**src/rtl/branch_resolve_unit.sv**
```systemverilog
// Two-stage conditional-branch resolution stage with valid/ready handshakes.
// Operands are biased in S1 so that one unsigned cascaded comparator serves every compare type.

module cascade_comparator #(
    parameter int N = 64
) (
    input  logic [N-1:0] a,
    input  logic [N-1:0] b,
    output logic         gt,
    output logic         lt,
    output logic         eq
);
    // N must be a multiple of 4. Nibbles are scanned from the MSB down, and the first unequal nibble decides.
    localparam int NIBBLES = N / 4;

    always_comb begin
        gt = 1'b0;
        lt = 1'b0;
        eq = 1'b1;
        for (int i = NIBBLES - 1; i >= 0; i--) begin
            if (eq) begin
                if (a[i*4 +: 4] > b[i*4 +: 4]) begin
                    gt = 1'b1;
                    eq = 1'b0;
                end else if (a[i*4 +: 4] < b[i*4 +: 4]) begin
                    lt = 1'b1;
                    eq = 1'b0;
                end
            end
        end
    end
endmodule

module branch_resolve_unit #(
    parameter int XLEN       = 64,
    parameter int ILEN_BYTES = 4
) (
    input  logic            clk,
    input  logic            rst_n,
    input  logic            flush,
    input  logic            in_valid,
    output logic            in_ready,
    input  logic [2:0]      in_funct3,
    input  logic [XLEN-1:0] in_rs1,
    input  logic [XLEN-1:0] in_rs2,
    input  logic [XLEN-1:0] in_pc,
    input  logic [XLEN-1:0] in_imm,
    input  logic            in_pred_taken,
    output logic            out_valid,
    input  logic            out_ready,
    output logic            out_taken,
    output logic [XLEN-1:0] out_target,
    output logic [XLEN-1:0] out_redirect_pc,
    output logic            out_mispredict,
    output logic            out_misaligned,
    output logic            out_illegal
);
    logic            s1_valid;
    logic [2:0]      s1_funct3;
    logic            s1_pred_taken;
    logic [XLEN-1:0] s1_op_a;
    logic [XLEN-1:0] s1_op_b;
    logic [XLEN-1:0] s1_target;
    logic [XLEN-1:0] s1_fallthrough;

    logic            s2_valid;
    logic            s2_taken;
    logic [XLEN-1:0] s2_target;
    logic [XLEN-1:0] s2_redirect_pc;
    logic            s2_mispredict;
    logic            s2_misaligned;
    logic            s2_illegal;

    logic            s2_load;
    logic            in_signed;
    logic [XLEN-1:0] sign_flip;
    logic            cmp_gt;
    logic            cmp_lt;
    logic            cmp_eq;
    logic            cond;
    logic            illegal;
    logic            taken;

    assign s2_load   = ~s2_valid | out_ready;
    assign in_ready  = ~s1_valid | s2_load;
    assign in_signed = (in_funct3[2:1] == 2'b10);
    assign sign_flip = {in_signed, {(XLEN-1){1'b0}}};

    always_ff @(posedge clk or negedge rst_n) begin
        if (!rst_n) begin
            s1_valid       <= 1'b0;
            s1_funct3      <= '0;
            s1_pred_taken  <= 1'b0;
            s1_op_a        <= '0;
            s1_op_b        <= '0;
            s1_target      <= '0;
            s1_fallthrough <= '0;
        end else if (flush) begin
            s1_valid <= 1'b0;
        end else if (in_ready) begin
            s1_valid <= in_valid;
            if (in_valid) begin
                s1_funct3      <= in_funct3;
                s1_pred_taken  <= in_pred_taken;
                s1_op_a        <= in_rs1 ^ sign_flip;
                s1_op_b        <= in_rs2 ^ sign_flip;
                s1_target      <= in_pc + in_imm;
                s1_fallthrough <= in_pc + XLEN'(ILEN_BYTES);
            end
        end
    end

    cascade_comparator #(.N(XLEN)) u_cmp (
        .a  (s1_op_a),
        .b  (s1_op_b),
        .gt (cmp_gt),
        .lt (cmp_lt),
        .eq (cmp_eq)
    );

    // The biased operands let signed and unsigned compares share the same lt/gt flags.
    always_comb begin
        illegal = (s1_funct3[2:1] == 2'b01);
        cond    = 1'b0;
        case (s1_funct3)
            3'b000:  cond = cmp_eq;
            3'b001:  cond = ~cmp_eq;
            3'b100:  cond = cmp_lt;
            3'b101:  cond = cmp_gt | cmp_eq;
            3'b110:  cond = cmp_lt;
            3'b111:  cond = cmp_gt | cmp_eq;
            default: cond = 1'b0;
        endcase
        taken = cond & ~illegal;
    end

    always_ff @(posedge clk or negedge rst_n) begin
        if (!rst_n) begin
            s2_valid       <= 1'b0;
            s2_taken       <= 1'b0;
            s2_target      <= '0;
            s2_redirect_pc <= '0;
            s2_mispredict  <= 1'b0;
            s2_misaligned  <= 1'b0;
            s2_illegal     <= 1'b0;
        end else if (flush) begin
            s2_valid <= 1'b0;
        end else if (s2_load) begin
            s2_valid <= s1_valid;
            if (s1_valid) begin
                s2_taken       <= taken;
                s2_target      <= s1_target;
                s2_redirect_pc <= taken ? s1_target : s1_fallthrough;
                s2_mispredict  <= ~illegal & (taken != s1_pred_taken);
                s2_misaligned  <= taken & (s1_target[1:0] != 2'b00);
                s2_illegal     <= illegal;
            end
        end
    end

    assign out_valid       = s2_valid;
    assign out_taken       = s2_taken;
    assign out_target      = s2_target;
    assign out_redirect_pc = s2_redirect_pc;
    assign out_mispredict  = s2_mispredict;
    assign out_misaligned  = s2_misaligned;
    assign out_illegal     = s2_illegal;
endmodule

```
**config.mk**
```make
export PLATFORM = asap7
export DESIGN_NAME = branch_resolve_unit
export DESIGN_NICKNAME = d
export VERILOG_FILES = /design/src/rtl/branch_resolve_unit.sv
export SDC_FILE = /design/constraint.sdc
export NUM_CORES = 1
export LEC_CHECK = 0
export BUFFER_PORTS_ARGS = -buffer_cell BUFx4_ASAP7_75t_R
export CORE_MARGIN = 2
export CORE_UTILIZATION = 35
export CORNER = TC
export DETAILED_ROUTE_END_ITERATION = 16
export PLACE_DENSITY_LB_ADDON = 0.25
export SYNTH_ARGS = -nofsm -noshare
export SYNTH_HDL_FRONTEND = slang
export SYNTH_SLANG_ARGS = --single-unit
export TNS_END_PERCENT = 5
```
**constraint.sdc**
```tcl
# times in ps, capacitances in fF
create_clock -name clk -period 880 [get_ports clk]
set_input_delay 44 -clock clk [delete_from_list [all_inputs] [get_ports clk]]
set_output_delay 44 -clock clk [all_outputs]
set_load 1 [all_outputs]
```
==> impl_metrics.env, run 1 <==
export IMPL_rr_endpoint="out_redirect_pc[49]"
export IMPL_r2r_start="s1_op_a[59]"
export IMPL_fill_cells=5362
export IMPL_violations="max-slew violations"
export IMPL_critPathKind="reg -> reg"
export IMPL_end_kind="register"
export IMPL_fin_nets=3784
export IMPL_area_sequential_sq_um=149
export IMPL_fmax_mhz=1770
export IMPL_tritoncts="done"
export IMPL_multi_input_area_sq_um=196
export IMPL_p_comb_frac=0.356
export IMPL_worstPathMaxFanout=50
export IMPL_synth_seq_cells=394
export IMPL_crit_arrival_ps=648
export IMPL_synth_flop_cell="DFFASRHQNx1"
export IMPL_gp_congestion=0.581
export IMPL_grt_max_degree=137
export IMPL_fin_crit_ps=566
export IMPL_yosysTopAreaCell="DFFASRHQNx1"
export IMPL_synth_avg_cell_area_sq_um=0.146
export IMPL_async_reset_ff_frac=1.00
export IMPL_drtIter0Drc=596
export IMPL_cts_made_buffers=25
export IMPL_layout_drive_gt1_share=0.455
export IMPL_dieArea_sq_um=1320
export IMPL_portBuffers=398
export IMPL_synthCells=2504
export IMPL_power_frac_seq=0.397
export IMPL_start_kind="register"
export IMPL_die_height_um=36.3
export IMPL_antenna_cells=0
export IMPL_outcome="finished, violations left"
export IMPL_hpwl_mm=7.63
export IMPL_num_io_pins=399
export IMPL_yosysTopAreaCellShare=0.408
export IMPL_route_vias_total=27100
export IMPL_post_drt_via_cell_ratio=7.08
export IMPL_rsz0062_at_grt="false"
export IMPL_overflow=0
export IMPL_clkSinkCount=394
export IMPL_cts_root_buf="BUFx8"
export IMPL_slew_viol_final=92
export IMPL_tightest_slew_ps=394
export IMPL_finalClockSkew_ps=11.0
export IMPL_drt_pass1_iterations=4
export IMPL_rows=119
export IMPL_finalSetupViolCount=0
export IMPL_min_period_over_period=0.643
export IMPL_coreArea_sq_um=1040
export IMPL_grt_pass1_wl_mm=14.7
export IMPL_synthesis_area_sq_um=366
export IMPL_power_leakage_uw=0.331
export IMPL_final_antenna_net_count=0
export IMPL_slew_headroom=-0.230
export IMPL_ir_worst_vdd_mv=2.00
export IMPL_hold_viol=0
export IMPL_clk_path_buf_depth=3
export IMPL_path_clk_slew_ps=16
export IMPL_endpoint="out_redirect_pc[49]"
export IMPL_hold_class="in -> async"
export IMPL_drc_errors=0
export IMPL_p_switching_uw=574
export IMPL_cts_max_level=1
export IMPL_area_growth_pct=25.1
export IMPL_start_util=0.353
export IMPL_clk_latency_ps=100
export IMPL_power_density_nw_per_um2=3920
export IMPL_crit_required_ps=962
export IMPL_p_clk_frac=0.247
export IMPL_die_w_um=36.3
export IMPL_p_int_uw=1220
export IMPL_grt_usage=0.0877
export IMPL_wl_per_cell_um=2.62
export IMPL_ys_types=46
export IMPL_finalPower_uw=1800
export IMPL_synth_area_top_cells="DFFASRHQNx1 (41%), XOR2x2 (6.6%), AND2x2 (6.6%)"
export IMPL_wl_mm=10.0
export IMPL_switching_share=0.320
export IMPL_yosys_warnings=1
export IMPL_drv_cap=0
export IMPL_rr_worst_depth=11
export IMPL_postCtsSetupRepairBufs=0
export IMPL_yosysSeqAreaShare=0.408
export IMPL_grt_pass1_vias=24400
export IMPL_tns_ps=0
export IMPL_cp_startpoint="s1_op_a[59]"
export IMPL_r2r_slack_ps=314
==> logic make-up after synthesis <==
kind of cell / Yosys count / synth area share
adders and majority gates: 86 / 0.0311
buffers and inverters: 364 / 0.0568
and+or+nand+nor: 757 / 0.187
xor gates and xnor gates: 229 / 0.101
AOI/OAI and AO/OA: 673 / 0.216
other: 1 / 0.000120
DFF: 394 / 0.408
==> state kept, by name (all words and copies together) (netlist names), 3 cells and up <==
signal / cells
out_redirect_pc: 64
out_target: 64
s1_fallthrough: 64
s1_op_a: 64
s1_op_b: 64
s1_target: 64
s1_funct3: 3
==> layout by cell type, fill, tap and decap left out, drive strengths merged, types with 8 or more instances in the layout <==
cell and n:
AOI211 8, AO221 26, BUF 768, MAJ 85, XOR2 153, OR2 34, TIEHI 394, AND2 277
OA21 142, INV 234, NAND2 130, AND5 10, AO22 13, AND4 44, DFFASRHQN 394, OR3 18
AOI221 67, NOR2 89, OA211 38, XNOR2 76, AOI21 102, AO21 233, AND3 147
==> timing repair <==
action,CTS,global route
endpoints found under the setup margin,0,0
hold buffers,306,10
endpoints found under the hold margin,321,23
==> critical path, cell delays in order (launching register included) <==
cell	delay, ps
DFFASRHQNx1	64
INVx1	24
AO222x2	44
OR5x1	56
OR3x1	39
OR3x1	38
OR3x1	37
AOI211x1	23
AO211x2	57
BUFx3	82
AND3x1	41
AOI221x1	15
==> worst min-delay path by stage <==
stage	start	end	slack, ps	cells past startpoint
global route	in_rs2[0]	s1_op_b[0]	-0.8	4
CTS	in_pc[2]	s1_fallthrough[2]	0.008	4
floorplan	rst_n	out_illegal	23	0
global placement	s1_fallthrough[11]	s1_fallthrough[11]	57	1
detailed placement	s1_fallthrough[16]	s1_fallthrough[16]	58	1
finish	rst_n	s1_fallthrough[0]	2	4
==> Yosys cell counts, drive strengths merged, types with 34 or more instances <==
master	n
DFFASRHQN	394
BUF	137
AND4	44
AND2	277
XOR2	153
INV	227
XNOR2	76
OA211	38
NAND2	130
AND3	147
MAJ	85
OA21	142
AOI221	67
AOI21	102
AO21	233
NOR2	89
OR2	34
==> power groups by stage <==
stage | Combinational, uW | Sequential (uW) | Clock, uW
finish | 639 | 713 | 444
global route | 673 | 720 | 468
CTS | 644 | 714 | 450
detailed placement | 616 | 724 | 0
global placement | 614 | 724 | 0
floorplan | 421 | 707 | 0
==> through the flow <==
step / hold slack, ps / instance area [sq um] / util / setup slack, ps / cells
floorplan: 22.8 / 383 / - / 402 / 2897
global placement: 57.0 / 423 / 0.409 / 325 / 3473
detailed placement: 57.8 / 423 / 0.409 / 317 / 3473
CTS: 0.00815 / 457 / 0.441 / 313 / 3824
global route: -0.847 / 458 / 0.442 / 292 / 3834
finish: 2.09 / 458 / 0.442 / 314 / 3834
==> layer usage <==
layer | vias to the layer above | routed length [um] | GRT usage
M4 | 238 | 1100 | 0.0346
M1 | 10100 | - | -
M6 | 0 | 0 | 0
M3 | 1349 | 4600 | 0.169
M5 | 2 | 364 | 0.0185
M7 | - | 0 | 0
M2 | 15400 | 3970 | 0.209
==> layout make-up <==
cell class	instances	area share
clock buffers	37	0.0217
clock inverters	8	0.00214
inverters	227	0.0217
multi-input cells	1745	0.427
flip-flops and latches	394	0.326
well taps	298	0.0190
tie cells	394	0.0377
repair buffers	731	0.144
Note: power is estimated with default switching activity, not from simulation.
==> inputs of run 2 (changes only) <==
--- a/config.mk
+++ b/config.mk
@@ -5,6 +5,7 @@
 export SDC_FILE = /design/constraint.sdc
 export NUM_CORES = 1
 export LEC_CHECK = 0
+export ABC_AREA = 1
 export BUFFER_PORTS_ARGS = -buffer_cell BUFx4_ASAP7_75t_R
 export CORE_MARGIN = 2
 export CORE_UTILIZATION = 35
==> constraint.sdc (replaced) <==
# times in ps, capacitances in fF
create_clock -name clk -period 540 [get_ports clk]
set_input_delay 27 -clock clk [delete_from_list [all_inputs] [get_ports clk]]
set_output_delay 27 -clock clk [all_outputs]
set_load 1 [all_outputs]
==> impl_metrics.env, run 2 <==
export IMPL_outcome="complete, no violations"
export IMPL_tightest_slew_ps=269
export IMPL_worstPathMaxFanout=37
export IMPL_die_height_um=37.6
export IMPL_rows=123
export IMPL_async_reset_ff_frac=1.00
export IMPL_dieArea_sq_um=1410
export IMPL_start_kind="register"
export IMPL_synthCells=3093
export IMPL_r2r_slack_ps=28
export IMPL_hold_class="in -> async"
export IMPL_ys_top_cells_by_count="INVx1 (481), DFFASRHQNx1 (394), AO21x1 (386)"
export IMPL_yosysSeqAreaShare=0.379
export IMPL_tritoncts="done"
export IMPL_p_switching_uw=1190
export IMPL_tns_ps=0
export IMPL_dpl_cell_area_sq_um=454
export IMPL_final_antenna_net_count=0
export IMPL_synthesis_area_sq_um=394
export IMPL_drv_cap=0
export IMPL_fin_area_sq_um=517
export IMPL_layout_commonest_cell="BUFx2"
export IMPL_antenna_cells=0
export IMPL_fill_cells=5824
export IMPL_dr_wl_m3_mm=5.55
export IMPL_power_frac_seq=0.337
export IMPL_gp_congestion=0.589
export IMPL_power_density_nw_per_um2=6300
export IMPL_finalClockSkew_ps=13.9
export IMPL_wl_m4_mm=1.33
export IMPL_crit_arrival_ps=596
export IMPL_power_leakage_uw=0.369
export IMPL_path_cells="BUFx3 -> XOR2x2 -> NOR2x1 -> NAND3x1 -> NOR3x1 -> NAND2x1 -> NOR3x1 -> NAND2x1 -> INVx1 -> NOR2x1 -> NAND3x1 -> AOI21x1 -> BUFx3 -> BUFx6f -> BUFx10 -> OAI21x1 -> OAI21x1"
export IMPL_drtIter0Drc=629
export IMPL_path_clk_slew_ps=17
export IMPL_critPathKind="reg -> reg"
export IMPL_post_drt_via_cell_ratio=6.65
export IMPL_p_clk_frac=0.224
export IMPL_grt_max_degree=137
export IMPL_rr_worst_depth=17
export IMPL_finalPower_uw=3260
export IMPL_synth_area_top_cells="DFFASRHQNx1 (38%), AO21x1 (8.6%), NOR2x1 (8.0%)"
export IMPL_start_util=0.355
export IMPL_cts_root_buf="BUFx8"
export IMPL_cpMaxStageDelayCell="DFFASRHQNx1"
export IMPL_clkSinkCount=394
export IMPL_min_period_over_period=0.948
export IMPL_yosysMostFrequentCell="INVx1"
export IMPL_hold_viol=0
export IMPL_switching_share=0.365
export IMPL_yosys_warnings=1
export IMPL_num_io_pins=399
export IMPL_layout_drive_gt1_share=0.368
export IMPL_rsz0062_at_grt="false"
export IMPL_end_kind="register"
export IMPL_fin_nets=4760
export IMPL_crit_required_ps=624
export IMPL_p_comb_frac=0.439
export IMPL_grt_usage=0.0967
export IMPL_rr_endpoint="out_redirect_pc[37]"
export IMPL_clk_latency_ps=110
export IMPL_overflow=0
export IMPL_r2r_start="s1_op_b[63]"
export IMPL_fin_crit_ps=512
export IMPL_layout_common_cells="BUFx2 (662), INVx1 (478), BUFx4 (397), DFFASRHQNx1 (394), TIEHIx1 (394)"
export IMPL_wl_per_cell_um=2.42
export IMPL_grt_pass1_wl_mm=17.2
export IMPL_clk_path_buf_depth=3
export IMPL_synth_seq_cells=394
export IMPL_route_vias_total=32000
export IMPL_ys_types=43
export IMPL_finalSetupViolCount=0
export IMPL_die_w_um=37.6
export IMPL_slew_headroom=0.158
export IMPL_dp_slack_ps=38.0
export IMPL_area_growth_pct=31.1
export IMPL_synth_avg_cell_area_sq_um=0.128
export IMPL_wl_mm=11.7
export IMPL_setup_ws_ps=28.0
export IMPL_drt_pass1_iterations=4
export IMPL_yosysTopAreaCellShare=0.379
export IMPL_ir_worst_vdd_mv=3.63
export IMPL_drt_m2_wl_mm=4.32
export IMPL_cpPeakStageDelay_ps=76
export IMPL_coreArea_sq_um=1110
export IMPL_p_int_uw=2070
export IMPL_drc_errors=0
export IMPL_holdWs_ps=2.62
export IMPL_cts_max_level=1
export IMPL_slew_viol_final=0
export IMPL_grt_pass1_vias=29400
export IMPL_yosysTopAreaCell="DFFASRHQNx1"
export IMPL_hpwl_mm=8.69
export IMPL_cts_made_buffers=26
export IMPL_fmax_mhz=1950
export IMPL_synth_flop_cell="DFFASRHQNx1"
export IMPL_portBuffers=398
## run 2: cell types whose count changed after synthesis, sizes merged, moves of 21 or more
cell / delta
AO221: -24
MAJ: -71
XNOR2: -26
OA211: -38
AND2: -58
NAND2: +117
AND4: -21
OR2: -22
NOR2: +276
OA21: -90
INV: +262
AOI221: -65
AO21: +153
OAI21: +228
## run 2: critical path: cells and delay by family (launching register included)
kind                   cells  cell delay, ps
XOR/XNOR                   1              33
buffers and inverters      5             127
AND/OR/NAND/NOR            8             155
flip-flops                 1              76
AO/OA/AOI/OAI              3              74
## run 2: how the worst max path moves through the flow
stage / startpoint / end / depth (start not counted) / slack [ps]
4_1_cts: s1_op_b[59] / out_redirect_pc[34] / 15 / 34
2_1_floorplan: s1_op_b[51] / out_redirect_pc[61] / 15 / 133
6_report: s1_op_b[63] / out_redirect_pc[37] / 17 / 28
5_1_grt: s1_op_b[63] / out_redirect_pc[37] / 17 / 5
3_5_place_dp: s1_op_b[63] / out_redirect_pc[34] / 14 / 38
3_3_place_gp: s1_op_b[51] / out_redirect_pc[63] / 15 / 41
## run 2: final cells by class
class	count	area, sq um	area share
Multi-Input combinational cell	2077	213	0.412
Sequential cell	394	149	0.289
Timing Repair Buffer	1112	95.7	0.185
Inverter	489	21.6	0.0418
Tie cell	394	17.2	0.0333
Clock buffer	36	9.54	0.0184
Tap cell	308	8.98	0.0174
Clock inverter	11	1.72	0.00333
## run 2: power by group through the flow
stage	logic [uW]	clock network, uW	registers [uW]
2_1_floorplan	954	0	1090
3_3_place_gp	1310	0	1110
3_5_place_dp	1320	0	1110
4_1_cts	1410	741	1100
5_1_grt	1510	767	1110
6_report	1430	729	1100
## run 2: logic make-up (layout without fill, tap and decap cells)
kind of cell | Yosys count | in the layout | synth area share
compound gates | 810 | 810 | 0.211
xor+xnor | 183 | 183 | 0.0744
other cells | 1 | 394 | 0.000111
flops | 394 | 394 | 0.379
fa+ha+maj | 15 | 15 | 0.00517
simple gates | 1069 | 1069 | 0.248
buf+inv | 621 | 1648 | 0.0827
## run 2: per-layer routing
metal,vias up,track usage,share of wire
M1,12200,-,-
M2,17800,0.222,0.37
M3,1762,0.197,0.48
M4,270,0.0329,0.11
M5,6,0.0200,0.038
M6,0,0,0.00026
M7,-,0,0
## run 2: per-stage QoR
step | std cells | util
global placement | 4090 | 0.409
CTS | 4793 | 0.462
floorplan | 3486 | -
global route | 4821 | 0.465
detailed placement | 4090 | 0.409
finish | 4821 | 0.465
## run 2: what timing repair did
action,in CTS,in global routing
setup buffers,0,21
hold buffers,656,5
endpoints found under the hold margin,340,5
endpoints found under the setup margin,0,13
==> inputs of run 3 (changes only) <==
--- a/config.mk
+++ b/config.mk
@@ -12,6 +12,7 @@
 export CORNER = TC
 export DETAILED_ROUTE_END_ITERATION = 16
 export PLACE_DENSITY_LB_ADDON = 0.25
+export RECOVER_POWER = 25
 export SYNTH_ARGS = -nofsm -noshare
 export SYNTH_HDL_FRONTEND = slang
 export SYNTH_SLANG_ARGS = --single-unit
==> impl_metrics.env, run 3 (synthesized netlist as in run 2, its figures left out) <==
export IMPL_hold_viol=0
export IMPL_layout_drive_gt1_share=0.368
export IMPL_fin_crit_ps=514
export IMPL_cpMaxStageDelayCell="DFFASRHQNx1"
export IMPL_path_cells="BUFx3 -> XOR2x2 -> NOR2x1 -> NAND3x1 -> NOR3x1 -> NAND2x1 -> NOR3x1 -> NAND2x1 -> INVx1 -> NOR2x1 -> NAND3x1 -> AOI21x1 -> BUFx3 -> BUFx6f -> BUFx10 -> OAI21x1 -> OAI21x1"
export IMPL_hold_class="in -> reg"
export IMPL_tns_ps=0
export IMPL_finalClockSkew_ps=14.8
export IMPL_fill_cells=5834
export IMPL_power_density_nw_per_um2=6310
export IMPL_cts_made_buffers=26
export IMPL_rsz0062_at_grt="false"
export IMPL_p_int_uw=2070
export IMPL_start_kind="register"
export IMPL_coreArea_sq_um=1110
export IMPL_tightest_slew_ps=451
export IMPL_crit_required_ps=623
export IMPL_wl_per_cell_um=2.42
export IMPL_violations="max-slew violations"
export IMPL_drc_errors=0
export IMPL_end_kind="register"
export IMPL_finalSetupViolCount=0
export IMPL_fin_nets=4760
export IMPL_num_io_pins=399
export IMPL_slew_viol_final=251
export IMPL_p_switching_uw=1190
export IMPL_grt_max_degree=137
export IMPL_tritoncts="done"
export IMPL_start_util=0.355
export IMPL_clkSinkCount=394
export IMPL_fmax_mhz=1950
export IMPL_layout_commonest_cell="BUFx2"
export IMPL_switching_share=0.364
export IMPL_ir_worst_vdd_mv=3.63
export IMPL_power_leakage_uw=0.368
export IMPL_rows=123
export IMPL_dr_wl_m3_mm=5.55
export IMPL_cts_root_buf="BUFx8"
export IMPL_power_frac_seq=0.337
export IMPL_critPathKind="reg -> reg"
export IMPL_outcome="finished, violations left"
export IMPL_portBuffers=398
export IMPL_clk_path_buf_depth=3
export IMPL_final_antenna_net_count=0
export IMPL_wl_m4_mm=1.29
export IMPL_crit_arrival_ps=597
export IMPL_drtIter0Drc=622
export IMPL_wl_mm=11.7
export IMPL_slew_headroom=-0.409
export IMPL_worstPathMaxFanout=37
export IMPL_drv_cap=0
export IMPL_antenna_cells=0
export IMPL_hpwl_mm=8.69
export IMPL_post_drt_via_cell_ratio=6.65
export IMPL_overflow=0
export IMPL_p_clk_frac=0.224
export IMPL_area_growth_pct=30.9
export IMPL_dieArea_sq_um=1410
export IMPL_drt_pass1_iterations=3
export IMPL_gp_congestion=0.589
export IMPL_drt_m2_wl_mm=4.36
export IMPL_die_w_um=37.6
export IMPL_finalPower_uw=3260
export IMPL_grt_usage=0.0967
export IMPL_cpPeakStageDelay_ps=76
export IMPL_layout_common_cells="BUFx2 (670), INVx1 (478), BUFx4 (397), DFFASRHQNx1 (394), TIEHIx1 (394)"
export IMPL_cts_max_level=1
export IMPL_grt_pass1_wl_mm=17.2
export IMPL_min_period_over_period=0.951
export IMPL_path_clk_slew_ps=17
export IMPL_p_comb_frac=0.439
export IMPL_route_vias_total=32100
export IMPL_grt_pass1_vias=29400
export IMPL_clk_latency_ps=110
export IMPL_die_height_um=37.6
==> run 3: cell count changes in the layout (fill, tap and decap cells not counted) <==
cell and delta:
BUFx2 +8, BUFx3 -4, BUFx10 -1, BUFx12 -1, BUFx6f -1, BUFx8 -1
==> run 3: power by group through the flow <==
stage | clock, uW | sequential (uW) | combinational (uW)
after global routing | 767 | 1110 | 1510
final | 728 | 1100 | 1430
after floorplan | 0 | 1090 | 954
after CTS | 741 | 1100 | 1410
after detailed placement | 0 | 1110 | 1320
after global placement | 0 | 1110 | 1310
==> run 3: metrics by stage <==
step	std cells	utilization	area (sq um)	hold slack, ps	worst slack, ps
2_1_floorplan	3486	-	412	5.84	133
3_3_place_gp	4090	0.409	454	38.5	40.8
3_5_place_dp	4090	0.409	454	39.3	38.0
4_1_cts	4793	0.462	514	0.0566	34.4
5_1_grt	4821	0.465	516	0.0775	4.90
6_report	4821	0.465	516	5.88	26.5
==> run 3: worst paths after layout <==
path / cells after the start / slack, ps / to / from
max in group asynchronous: 5 / 323 / out_target[15] / rst_n
worst max register to register: 17 / 26 / out_redirect_pc[37] / s1_op_b[63]
worst min register to register: 1 / 56 / s1_fallthrough[12] / s1_fallthrough[12]
worst max-delay path: 17 / 26 / out_redirect_pc[37] / s1_op_b[63]
worst min-delay path: 6 / 6 / s1_fallthrough[8] / in_pc[8]
min in group asynchronous: 5 / 41 / s1_fallthrough[12] / rst_n
==> run 3: critical path: cells and delay by family (launching register included) <==
family	cells	cell delay [ps]
and+or+nand+nor	8	156
xor gates and xnor gates	1	33
DFF	1	76
buffers and inverters	5	127
AOI/OAI and AO/OA	3	75
==> run 3: per-layer routing <==
metal | part of all wire | vias to the layer above | global-route usage
M7 | 0 | - | 0
M6 | 0.00026 | 0 | 0
M5 | 0.038 | 4 | 0.0200
M4 | 0.11 | 268 | 0.0329
M3 | 0.48 | 1725 | 0.197
M2 | 0.37 | 17900 | 0.222
M1 | - | 12200 | -
==> run 3: layout make-up <==
class / count / area [sq um] / share of cell area
tap: 308 / 8.98 / 0.0174
clock inverter: 11 / 1.72 / 0.00333
sequential: 394 / 149 / 0.289
timing repair buffer: 1112 / 95.1 / 0.184
tie: 394 / 17.2 / 0.0334
inverter: 489 / 21.6 / 0.0418
multi-input combinational: 2077 / 213 / 0.412
clock buffer: 36 / 9.54 / 0.0185
==> run 3: repair_timing <==
| item | in CTS | in global routing |
|---|---|---|
| hold buffers | 656 | 5 |
| setup buffers | 0 | 21 |
| endpoints found under the setup margin | 0 | 13 |
| hold endpoints to repair | 340 | 5 |
